**src/rtl/elastic_pipe_reg.sv**
```systemverilog
// Elastic pipeline register: DEPTH valid/ready stages with bubble collapsing
// and synchronous flush. Define ELASTIC_PIPE_COUNT_EN to add the registered
// occupancy port 'count'.
module elastic_pipe_reg #(
  parameter int unsigned      WIDTH   = 32,
  parameter int unsigned      DEPTH   = 2,
  parameter logic [WIDTH-1:0] RST_VAL = '0
) (
  input  logic             clk,
  input  logic             reset,
  input  logic             flush,
  input  logic             in_valid,
  output logic             in_ready,
  input  logic [WIDTH-1:0] in_data,
  output logic             out_valid,
  input  logic             out_ready,
  output logic [WIDTH-1:0] out_data
`ifdef ELASTIC_PIPE_COUNT_EN
  ,
  output logic [$clog2(DEPTH+1)-1:0] count
`endif
);

  logic [DEPTH-1:0] vld;
  logic [DEPTH-1:0] vld_nxt;
  logic [DEPTH-1:0] rdy;
  logic [DEPTH-1:0] up_vld;
  logic [WIDTH-1:0] dat     [DEPTH];
  logic [WIDTH-1:0] dat_nxt [DEPTH];
  logic [WIDTH-1:0] up_dat  [DEPTH];

  // Ready chain: a stage can load if it, or any stage downstream of it, has
  // room, or the consumer is taking the head item this cycle.
  always_comb begin : ready_chain
    logic room;
    room = out_ready;
    rdy  = '0;
    for (int i = DEPTH - 1; i >= 0; i--) begin
      room   = room | ~vld[i];
      rdy[i] = room;
    end
  end

  // Flush blocks new input so nothing is accepted in the cycle it is cleared.
  assign in_ready = rdy[0] & ~flush;

  // Upstream source of each stage: the input port for stage 0, else the previous stage.
  always_comb begin
    up_vld    = '0;
    up_vld[0] = in_valid;
    up_dat[0] = in_data;
    for (int i = 1; i < DEPTH; i++) begin
      up_vld[i] = vld[i-1];
      up_dat[i] = dat[i-1];
    end
  end

  // Next-state: flush dominates; otherwise ready stages take upstream, data
  // only moves with a valid so empty stages keep their last value.
  always_comb begin
    vld_nxt = vld;
    dat_nxt = dat;
    if (flush) begin
      vld_nxt = '0;
      for (int i = 0; i < DEPTH; i++) begin
        dat_nxt[i] = RST_VAL;
      end
    end else begin
      for (int i = 0; i < DEPTH; i++) begin
        if (rdy[i]) begin
          vld_nxt[i] = up_vld[i];
          if (up_vld[i]) begin
            dat_nxt[i] = up_dat[i];
          end
        end
      end
    end
  end

  // Stage registers with asynchronous clear.
  always_ff @(posedge clk or negedge reset) begin
    if (!reset) begin
      vld <= '0;
      for (int i = 0; i < DEPTH; i++) begin
        dat[i] <= RST_VAL;
      end
    end else begin
      vld <= vld_nxt;
      dat <= dat_nxt;
    end
  end

  assign out_valid = vld[DEPTH-1];
  assign out_data  = dat[DEPTH-1];

`ifdef ELASTIC_PIPE_COUNT_EN
  localparam int unsigned CW = $clog2(DEPTH + 1);

  function automatic logic [CW-1:0] popcnt(input logic [DEPTH-1:0] v);
    logic [CW-1:0] c;
    c = '0;
    for (int i = 0; i < DEPTH; i++) begin
      c = c + CW'(v[i]);
    end
    return c;
  endfunction

  // Occupancy register tracks the stage valids as they will be after each edge.
  always_ff @(posedge clk or negedge reset) begin
    if (!reset) begin
      count <= '0;
    end else begin
      count <= popcnt(vld_nxt);
    end
  end
`endif

endmodule

```
**config.mk**
```make
export PLATFORM = asap7
export DESIGN_NAME = elastic_pipe_reg
export DESIGN_NICKNAME = d
export VERILOG_FILES = /design/src/rtl/elastic_pipe_reg.sv
export SDC_FILE = /design/constraint.sdc
export NUM_CORES = 1
export LEC_CHECK = 0
export ABC_AREA = 1
export BUFFER_PORTS_ARGS = -buffer_cell BUFx2_ASAP7_75t_R
export CAP_MARGIN = 20
export CORE_MARGIN = 1.5
export CORE_UTILIZATION = 56
export CORNER = BC
export DETAILED_ROUTE_END_ITERATION = 8
export PLACE_DENSITY_LB_ADDON = 0.2
export SYNTH_ARGS = -nofsm -noshare
export SYNTH_HDL_FRONTEND = slang
export SYNTH_SLANG_ARGS = --single-unit
```
**constraint.sdc**
```tcl
# times in ps, capacitances in fF
create_clock -name clk -period 250 [get_ports clk]
set_input_delay 50 -clock clk [delete_from_list [all_inputs] [get_ports clk]]
set_output_delay 50 -clock clk [all_outputs]
set_load 0.5 [all_outputs]
```
**asap7_excerpts/config.mk**
```make
# From asap7/config.mk (excerpt)
# The design's config.mk overrides what is set with ?=.
export DONT_USE_CELLS          = *x1p*_ASAP7* *xp*_ASAP7*
export DONT_USE_CELLS          += SDF* ICG*
export IO_PLACER_H             ?= M4
export IO_PLACER_V             ?= M5
export PLACE_DENSITY ?= 0.60
export MIN_ROUTING_LAYER       ?= M2
export MIN_CLK_ROUTING_LAYER   ?= M4
export MAX_ROUTING_LAYER       ?= M7
```
**asap7_excerpts/tech.lef**
```lef
# From asap7/lef/asap7_tech_1x_201209.lef (excerpt)
LAYER M1
  TYPE ROUTING ;
  DIRECTION VERTICAL ;
  PITCH 0.036 ;
  WIDTH 0.018 ;
END M1
LAYER M2
  TYPE ROUTING ;
  DIRECTION HORIZONTAL ;
  WIDTH 0.018 ;
  PITCH 0.045 0.036 ;
END M2
LAYER M3
  TYPE ROUTING ;
  DIRECTION VERTICAL ;
  PITCH 0.036 ;
  WIDTH 0.018 ;
END M3
LAYER M4
  TYPE ROUTING ;
  DIRECTION HORIZONTAL ;
  PITCH 0.048 ;
  WIDTH 0.024 ;
END M4
LAYER M5
  TYPE ROUTING ;
  DIRECTION VERTICAL ;
  PITCH 0.048 ;
  WIDTH 0.024 ;
END M5
LAYER M6
  TYPE ROUTING ;
  DIRECTION HORIZONTAL ;
  PITCH 0.064 ;
  WIDTH 0.032 ;
END M6
LAYER M7
  TYPE ROUTING ;
  DIRECTION VERTICAL ;
  PITCH 0.064 ;
  WIDTH 0.032 ;
  TYPE ROUTING ;
  DIRECTION VERTICAL ;
END M7
# From asap7/lef/asap7sc7p5t_28_R_1x_220121a.lef (excerpt)
SITE asap7sc7p5t
  CLASS CORE ;
  SIZE 0.054 BY 0.270 ;
END asap7sc7p5t
```
**asap7_excerpts/setRC.tcl**
```tcl
# From asap7/setRC.tcl (excerpt)
# Resistance in kohm and capacitance in fF, per um of wire. Final timing uses extracted values instead.
set_layer_rc -layer M2 -resistance 4.62311E-02 -capacitance 1.84542E-01
set_layer_rc -layer M3 -resistance 3.63251E-02 -capacitance 1.53955E-01
set_layer_rc -layer M4 -resistance 2.03083E-02 -capacitance 1.89434E-01
set_layer_rc -layer M5 -resistance 1.93005E-02 -capacitance 1.71593E-01
set_layer_rc -layer M6 -resistance 1.18619E-02 -capacitance 1.76146E-01
set_layer_rc -layer M7 -resistance 1.25311E-02 -capacitance 1.47030E-01
set_wire_rc -signal -resistance 3.23151E-02 -capacitance 1.73323E-01
set_wire_rc -clock -resistance 5.13971E-02 -capacitance 1.44549E-01
```
**asap7_excerpts/cells.lib**
```liberty
/* Excerpt of the cell library that the flow read, with its values unchanged. Cells: for some kinds
   of gate, the type with the most instances after synthesis. It also covers part of the worst setup
   path after synthesis. Some of that path's arcs have their delay table, in full. Where several
   tables fit an arc's edges, the slowest sets its delay; tables that set no delay on this path are
   left out. Units and nominal conditions, the same in each file, are given once. Everything else is
   left out. */
/* asap7/lib/NLDM/asap7sc7p5t_AO_RVT_FF_nldm_211120.lib.gz */
library (asap7sc7p5t_AO_RVT_FF_nldm_211120) {
  delay_model : table_lookup;
  capacitive_load_unit (1,ff);
  leakage_power_unit : "1pW";
  time_unit : "1ps";
  voltage_unit : "1V";
  nom_temperature : 0;
  nom_voltage : 0.77;
  operating_conditions (PVT_0P77V_0C) {
    process : 1;
    temperature : 0;
    voltage : 0.77;
  }
  lu_table_template (delay_template_7x7_x1) {
    variable_1 : input_net_transition;
    variable_2 : total_output_net_capacitance;
  }
  cell (AOI21x1_ASAP7_75t_R) {
    area : 0.11664;
    pin (Y) {
      direction : output;
      function : "(!A1 * !B) + (!A2 * !B)";
      max_capacitance : 23.04;
      timing () {
        related_pin : "B";
        timing_sense : negative_unate;
        timing_type : combinational;
        when : "(A1 * !A2)";
        cell_rise (delay_template_7x7_x1) {
          index_1 ("5, 10, 20, 40, 80, 160, 320");
          index_2 ("0.36, 0.72, 1.44, 2.88, 5.76, 11.52, 23.04");
          values ( \
            "6.58224, 7.57425, 9.47029, 13.229, 20.5693, 35.1955, 64.3612", \
            "8.05003, 9.04459, 10.9626, 14.6989, 22.0752, 36.696, 65.8836", \
            "10.1169, 11.4443, 13.8547, 17.8818, 25.2913, 39.8242, 68.9943", \
            "12.9424, 14.6526, 17.8209, 23.0963, 31.6689, 46.3363, 75.462", \
            "16.785, 19.029, 23.0274, 29.9133, 41.2563, 59.0409, 88.1461", \
            "22.3696, 25.2988, 30.3598, 39.3327, 54.1722, 77.5126, 113.554", \
            "30.5717, 34.2711, 40.972, 52.4448, 71.599, 102.22, 149.492" \
          );
        }
      }
    }
    pin (A1) {
      direction : input;
      capacitance : 1.23979;
    }
    pin (A2) {
      direction : input;
      capacitance : 1.08977;
    }
    pin (B) {
      direction : input;
      capacitance : 1.24162;
    }
  }
}
/* asap7/lib/NLDM/asap7sc7p5t_INVBUF_RVT_FF_nldm_220122.lib.gz */
library (asap7sc7p5t_INVBUF_RVT_FF_nldm_211120) {
  lu_table_template (delay_template_7x7_x1) {
    variable_1 : input_net_transition;
    variable_2 : total_output_net_capacitance;
  }
  cell (BUFx12f_ASAP7_75t_R) {
    area : 0.26244;
    pin (Y) {
      direction : output;
      function : "A";
      max_capacitance : 368.64;
      timing () {
        related_pin : "A";
        timing_sense : positive_unate;
        timing_type : combinational;
        cell_rise (delay_template_7x7_x1) {
          index_1 ("5, 10, 20, 40, 80, 160, 320");
          index_2 ("5.76, 11.52, 23.04, 46.08, 92.16, 184.32, 368.64");
          values ( \
            "11.7695, 13.6289, 16.8438, 22.693, 33.9706, 56.3319, 100.961", \
            "13.2901, 15.1454, 18.3575, 24.2125, 35.4957, 57.8589, 102.44", \
            "15.7783, 17.655, 20.8807, 26.7487, 38.0435, 60.4112, 105.031", \
            "19.1883, 21.0962, 24.3763, 30.2871, 41.639, 64.019, 108.627", \
            "23.5832, 25.5927, 28.9187, 34.8112, 46.1412, 68.6625, 113.301", \
            "29.0419, 31.2327, 34.75, 40.7354, 52.1633, 74.497, 118.995", \
            "35.1259, 37.5945, 41.4923, 47.8605, 59.261, 81.5759, 126.105" \
          );
        }
      }
    }
    pin (A) {
      direction : input;
      capacitance : 2.60175;
    }
  }
  cell (INVx1_ASAP7_75t_R) {
    area : 0.04374;
    leakage_power () {
      value : 32.6162;
    }
    pin (Y) {
      direction : output;
      function : "!A";
      max_capacitance : 46.08;
    }
    pin (A) {
      direction : input;
      capacitance : 0.683716;
    }
  }
}
/* asap7/lib/NLDM/asap7sc7p5t_OA_RVT_FF_nldm_211120.lib.gz */
library (asap7sc7p5t_OA_RVT_FF_nldm_211120) {
  cell (OAI21x1_ASAP7_75t_R) {
    area : 0.11664;
    leakage_power () {
      value : 91.5746;
    }
    pin (Y) {
      direction : output;
      function : "(!A1 * !A2) + (!B)";
      max_capacitance : 46.08;
    }
    pin (A1) {
      direction : input;
      capacitance : 1.23921;
    }
    pin (A2) {
      direction : input;
      capacitance : 1.07892;
    }
    pin (B) {
      direction : input;
      capacitance : 1.37889;
    }
  }
}
/* asap7/lib/NLDM/asap7sc7p5t_SIMPLE_RVT_FF_nldm_211120.lib.gz */
library (asap7sc7p5t_SIMPLE_RVT_FF_nldm_250407) {
  lu_table_template (delay_template_7x7) {
    variable_1 : input_net_transition;
    variable_2 : total_output_net_capacitance;
  }
  cell (NAND2x2_ASAP7_75t_R) {
    area : 0.1458;
    cell_leakage_power : 146.047;
    leakage_power () {
      value : 146.047;
    }
    pin (Y) {
      direction : output;
      function : "(!A) + (!B)";
      max_capacitance : 92.16;
    }
    pin (A) {
      direction : input;
      capacitance : 2.09909;
    }
    pin (B) {
      direction : input;
      capacitance : 2.22176;
    }
  }
  cell (NOR2x2_ASAP7_75t_R) {
    area : 0.1458;
    pin (Y) {
      direction : output;
      function : "(!A * !B)";
      max_capacitance : 92.16;
      timing () {
        related_pin : "A";
        timing_sense : negative_unate;
        timing_type : combinational;
        cell_fall (delay_template_7x7) {
          index_1 ("5, 10, 20, 40, 80, 160, 320");
          index_2 ("1.44, 2.88, 5.76, 11.52, 23.04, 46.08, 92.16");
          values ( \
            "6.93264, 8.73211, 12.1946, 18.9811, 32.4361, 59.2911, 112.931", \
            "8.44666, 10.2645, 13.7471, 20.5541, 34.041, 60.8854, 114.546", \
            "10.7156, 13.02, 16.8879, 23.7455, 37.2477, 64.1424, 117.774", \
            "13.7775, 16.8085, 21.8272, 29.9906, 43.7167, 70.5953, 124.258", \
            "17.9366, 21.8517, 28.4557, 39.1611, 55.9979, 83.5882, 137.283", \
            "23.6692, 28.6913, 37.2894, 51.4539, 73.5418, 107.884, 163.325", \
            "31.7071, 38.2692, 49.5177, 67.7089, 96.9505, 142.348, 211.687" \
          );
        }
      }
    }
    pin (A) {
      direction : input;
      capacitance : 2.10831;
    }
    pin (B) {
      direction : input;
      capacitance : 2.22658;
    }
  }
}
/* asap7/lib/NLDM/asap7sc7p5t_SEQ_RVT_FF_nldm_220123.lib */
library (asap7sc7p5t_SEQ_RVT_FF_nldm_220123) {
  cell (DFFASRHQNx1_ASAP7_75t_R) {
    area : 0.37908;
    leakage_power () {
      value : 190.671;
    }
    pin (QN) {
      direction : output;
      function : "IQN";
      max_capacitance : 46.08;
    }
    pin (CLK) {
      direction : input;
      capacitance : 0.503152;
    }
    pin (D) {
      direction : input;
      capacitance : 0.623429;
    }
    pin (RESETN) {
      direction : input;
      capacitance : 0.802909;
    }
    pin (SETN) {
      direction : input;
      capacitance : 1.16446;
    }
    ff (IQN,IQNN) {
      clear : "!SETN";
      clocked_on : "CLK";
      next_state : "!D";
      preset : "!RESETN";
    }
  }
}
```
Use of the excerpt's cells after synthesis
cells by type
  cell type         count  area (µm²)
  DFFASRHQNx1       66     25.019
  INVx1             66     2.887
  OAI21x1           65     7.582
  NAND2x2           60     8.748
  BUFx12f           3      0.787
  AOI21x1           2      0.233
  NOR2x2            1      0.146
  other types (11)  130    13.180
  all cells         393    58.582

Slew, load and delay along the worst setup path after synthesis
Ideal clock, no wire load.

launch
  path kind = input to register
  arrival at the input port = 50.0 ps

arc by arc
  cell type  arc   transitions  slew at the input (ps)  load (fF)  cell delay (ps)
  BUFx6f     A->Y  rise->rise   0.0                     6.27       11.6
  NOR2x2     A->Y  rise->fall   9.6                     5.42       13.2
  AOI21x1    B->Y  fall->rise   18.1                    9.96       35.3
  BUFx12f    A->Y  rise->rise   62.2                    22.18      26.7
  NAND2x2    B->Y  rise->fall   17.8                    2.04       8.3
  NAND2x2    A->Y  fall->rise   10.5                    0.62       8.3

end of the path
  arrival = 153.4 ps
  data required time = 235.2 ps
  path slack = 81.8 ps

==> results.ini <==
[status]
status = completed

[final_layout]
final_common_cell = BUFx2
drive_gt1_frac = 0.3838
area.sequential_sq_um = 25.02
multi_input_area_sq_um = 25.52
fin_nets = 528
stdcell_area_sq_um = 66.44
antennaDiodeCount = 0
fillers = 563
final_cell_mix = 81 x BUFx2, 66 x INVx1, 66 x DFFASRHQNx1, 66 x TIEHIx1, 65 x OAI21x1
final_util = 0.6517
area_growth_pct = 13.42

[die]
core_region_area_sq_um = 102.0
dieArea_sq_um = 175.0
die-height_microns = 13.23
rows = 37
ioPinCount = 71
initial_core_util = 0.5746
dieWidth_microns = 13.23

[setup_path]
worstSetupPathType = flip-flop to primary output
cp_data_required_time_ps = 200
reg2reg_setup_slack_ps = 60
cp-end-kind = primary output
start_kind = flip-flop
reg2reg_from = vld[0]
path_max_fanout = 4
crit_start = vld[1]
cp.arrival_ps = 154

[route]
viasPerCell = 5.657
vias = 3219
drc = 0
ant_nets = 0
dr.first_iter.drc_count = 96
routedWlPerCell_microns = 1.605
dr.pass1.iters = 3
routed_wl_microns = 913

[pwr]
power.net_switching_mw = 0.2567
power_leakage_nw = 33.83
combPwrFrac = 0.217
finalPower_mw = 0.7638
peakVddDrop_uv = 3439
switching_share = 0.3361
internal_power_mw = 0.5070
pwr-share-clk = 0.393
p_per_area_nw_per_um2 = 11500
seqPwrFrac = 0.389

[sta]
finalCritPeriodShare = 0.8148
final_hold_viol_count = 0
slew_viol_final = 0
fin_crit_ps = 203.7
slew_headroom = 0.5729
tightest_slew_ps = 136.7
rsz0062_at_grt = false
fin_skew_ps = 3.933
fin_setup_tns_ps = 0
fin_ws_ps = 46.29
timing.fmax_mhz = 4909
setup_viol = 0

[logic_synthesis]
syn_area_sq_um = 58.58
synthTopCellsByArea = DFFASRHQNx1 43%, NAND2x2 15%, OAI21x1 13%
ys_seq_area_frac = 0.4271
ys_ff_latch = 66
yosysUniqueCellTypes = 18
yosys.area.top_type = DFFASRHQNx1
netlist_instances = 393
yosys_warnings = 1
synth_top_area_share = 0.4271
syn_area_per_cell_sq_um = 0.1491

[global_routing]
grt_pass1_wl_microns = 1574
grt_overflow = 0
grt_util_all_layers = 0.06823
grt_max_degree = 49
grt_pass1_vias = 3133

[cts]
h-tree-depth = 3
ctsHoldBuffers = 0
clk_pin_slew_ps = 24
clock-sinks = 66
clockBufferDepth = 2
cts-root-buf = BUFx2
cts_tree = built
clock_latency_ps = 45
postCtsSetupRepairBufs = 0
ctsResizeCount = 0
numCtsBuffers = 9

[placement]
dpl_cell_area_sq_um = 64.71
post-dp-hpwl_microns = 669.5
port_buffers = 70
dp_slack_ps = 56.19
gp_congestion = 0.5094

[min_path]
hold_path.class = input port to asynchronous set/reset pin

[flow_run]
cap_violations = 0

-- power by group through the flow --
stage	sequential [mW]	clock [mW]	combinational (mW)
finish	0.297	0.300	0.166
global placement	0.305	0	0.166
detailed placement	0.306	0	0.167
global route	0.299	0.314	0.176
floorplan	0.304	0	0.144
CTS	0.297	0.303	0.167
-- cell families (layout without fill, tap and decap cells) --
family / after synthesis / after routing / synth area share
simple gates: 133 / 133 / 0.2992
other cells: 1 / 66 / 0.0007466
compound gates: 69 / 69 / 0.1364
buf+inv: 124 / 161 / 0.1366
flops: 66 / 66 / 0.4271
-- cells in the mapped netlist (all sizes together) --
library cell / number
AND2: 33
AO21: 2
AOI21: 2
BUF: 57
DFFASRHQN: 66
INV: 67
NAND2: 64
NAND3: 32
NOR2: 3
OAI21: 65
OR2: 1
TIEHI: 1
-- per-layer routing --
layer	track usage	vias to the layer above	wire length, microns
M7	0	-	0
M5	0.03161	2	46
M3	0.1235	145	431
M1	-	1287	-
M6	0	2	0
M4	0.02229	45	82
M2	0.1608	1738	352
-- critical path, stage by stage (launching register included) --
cell and delay [ps]:
DFFASRHQNx1 55, NOR2x1 23, AOI21x1 14, BUFx2 15
-- layout make-up --
type / instances / area share
clock buffers: 15 / 0.02611
multi-input cells: 202 / 0.3840
repair buffers: 79 / 0.09304
flip-flops and latches: 66 / 0.3766
well taps: 74 / 0.03248
inverters: 67 / 0.04433
tie cells: 66 / 0.04345
-- final timing paths --
path,to,cells past startpoint
worst min register to register,out_data[31],1
worst max-delay path,in_ready,3
max in group asynchronous,out_data[24],2
min in group clk,vld[0],2
worst max register to register,out_data[17],5
worst min-delay path,out_data[22],1
-- metrics by stage --
stage / hold slack [ps] / std cells
2_1_floorplan: 33.10 / 458
3_3_place_gp: 37.41 / 554
3_5_place_dp: 37.71 / 554
4_1_cts: 9.285 / 569
5_1_grt: 5.499 / 569
6_report: 8.285 / 569
-- sequential cells by signal, summed over array words and instances, names as in the netlist --
| name | cells |
|---|---|
| dat | 32 |
| out_data | 32 |
| vld | 2 |
Note: power is estimated with default switching activity, not from simulation.
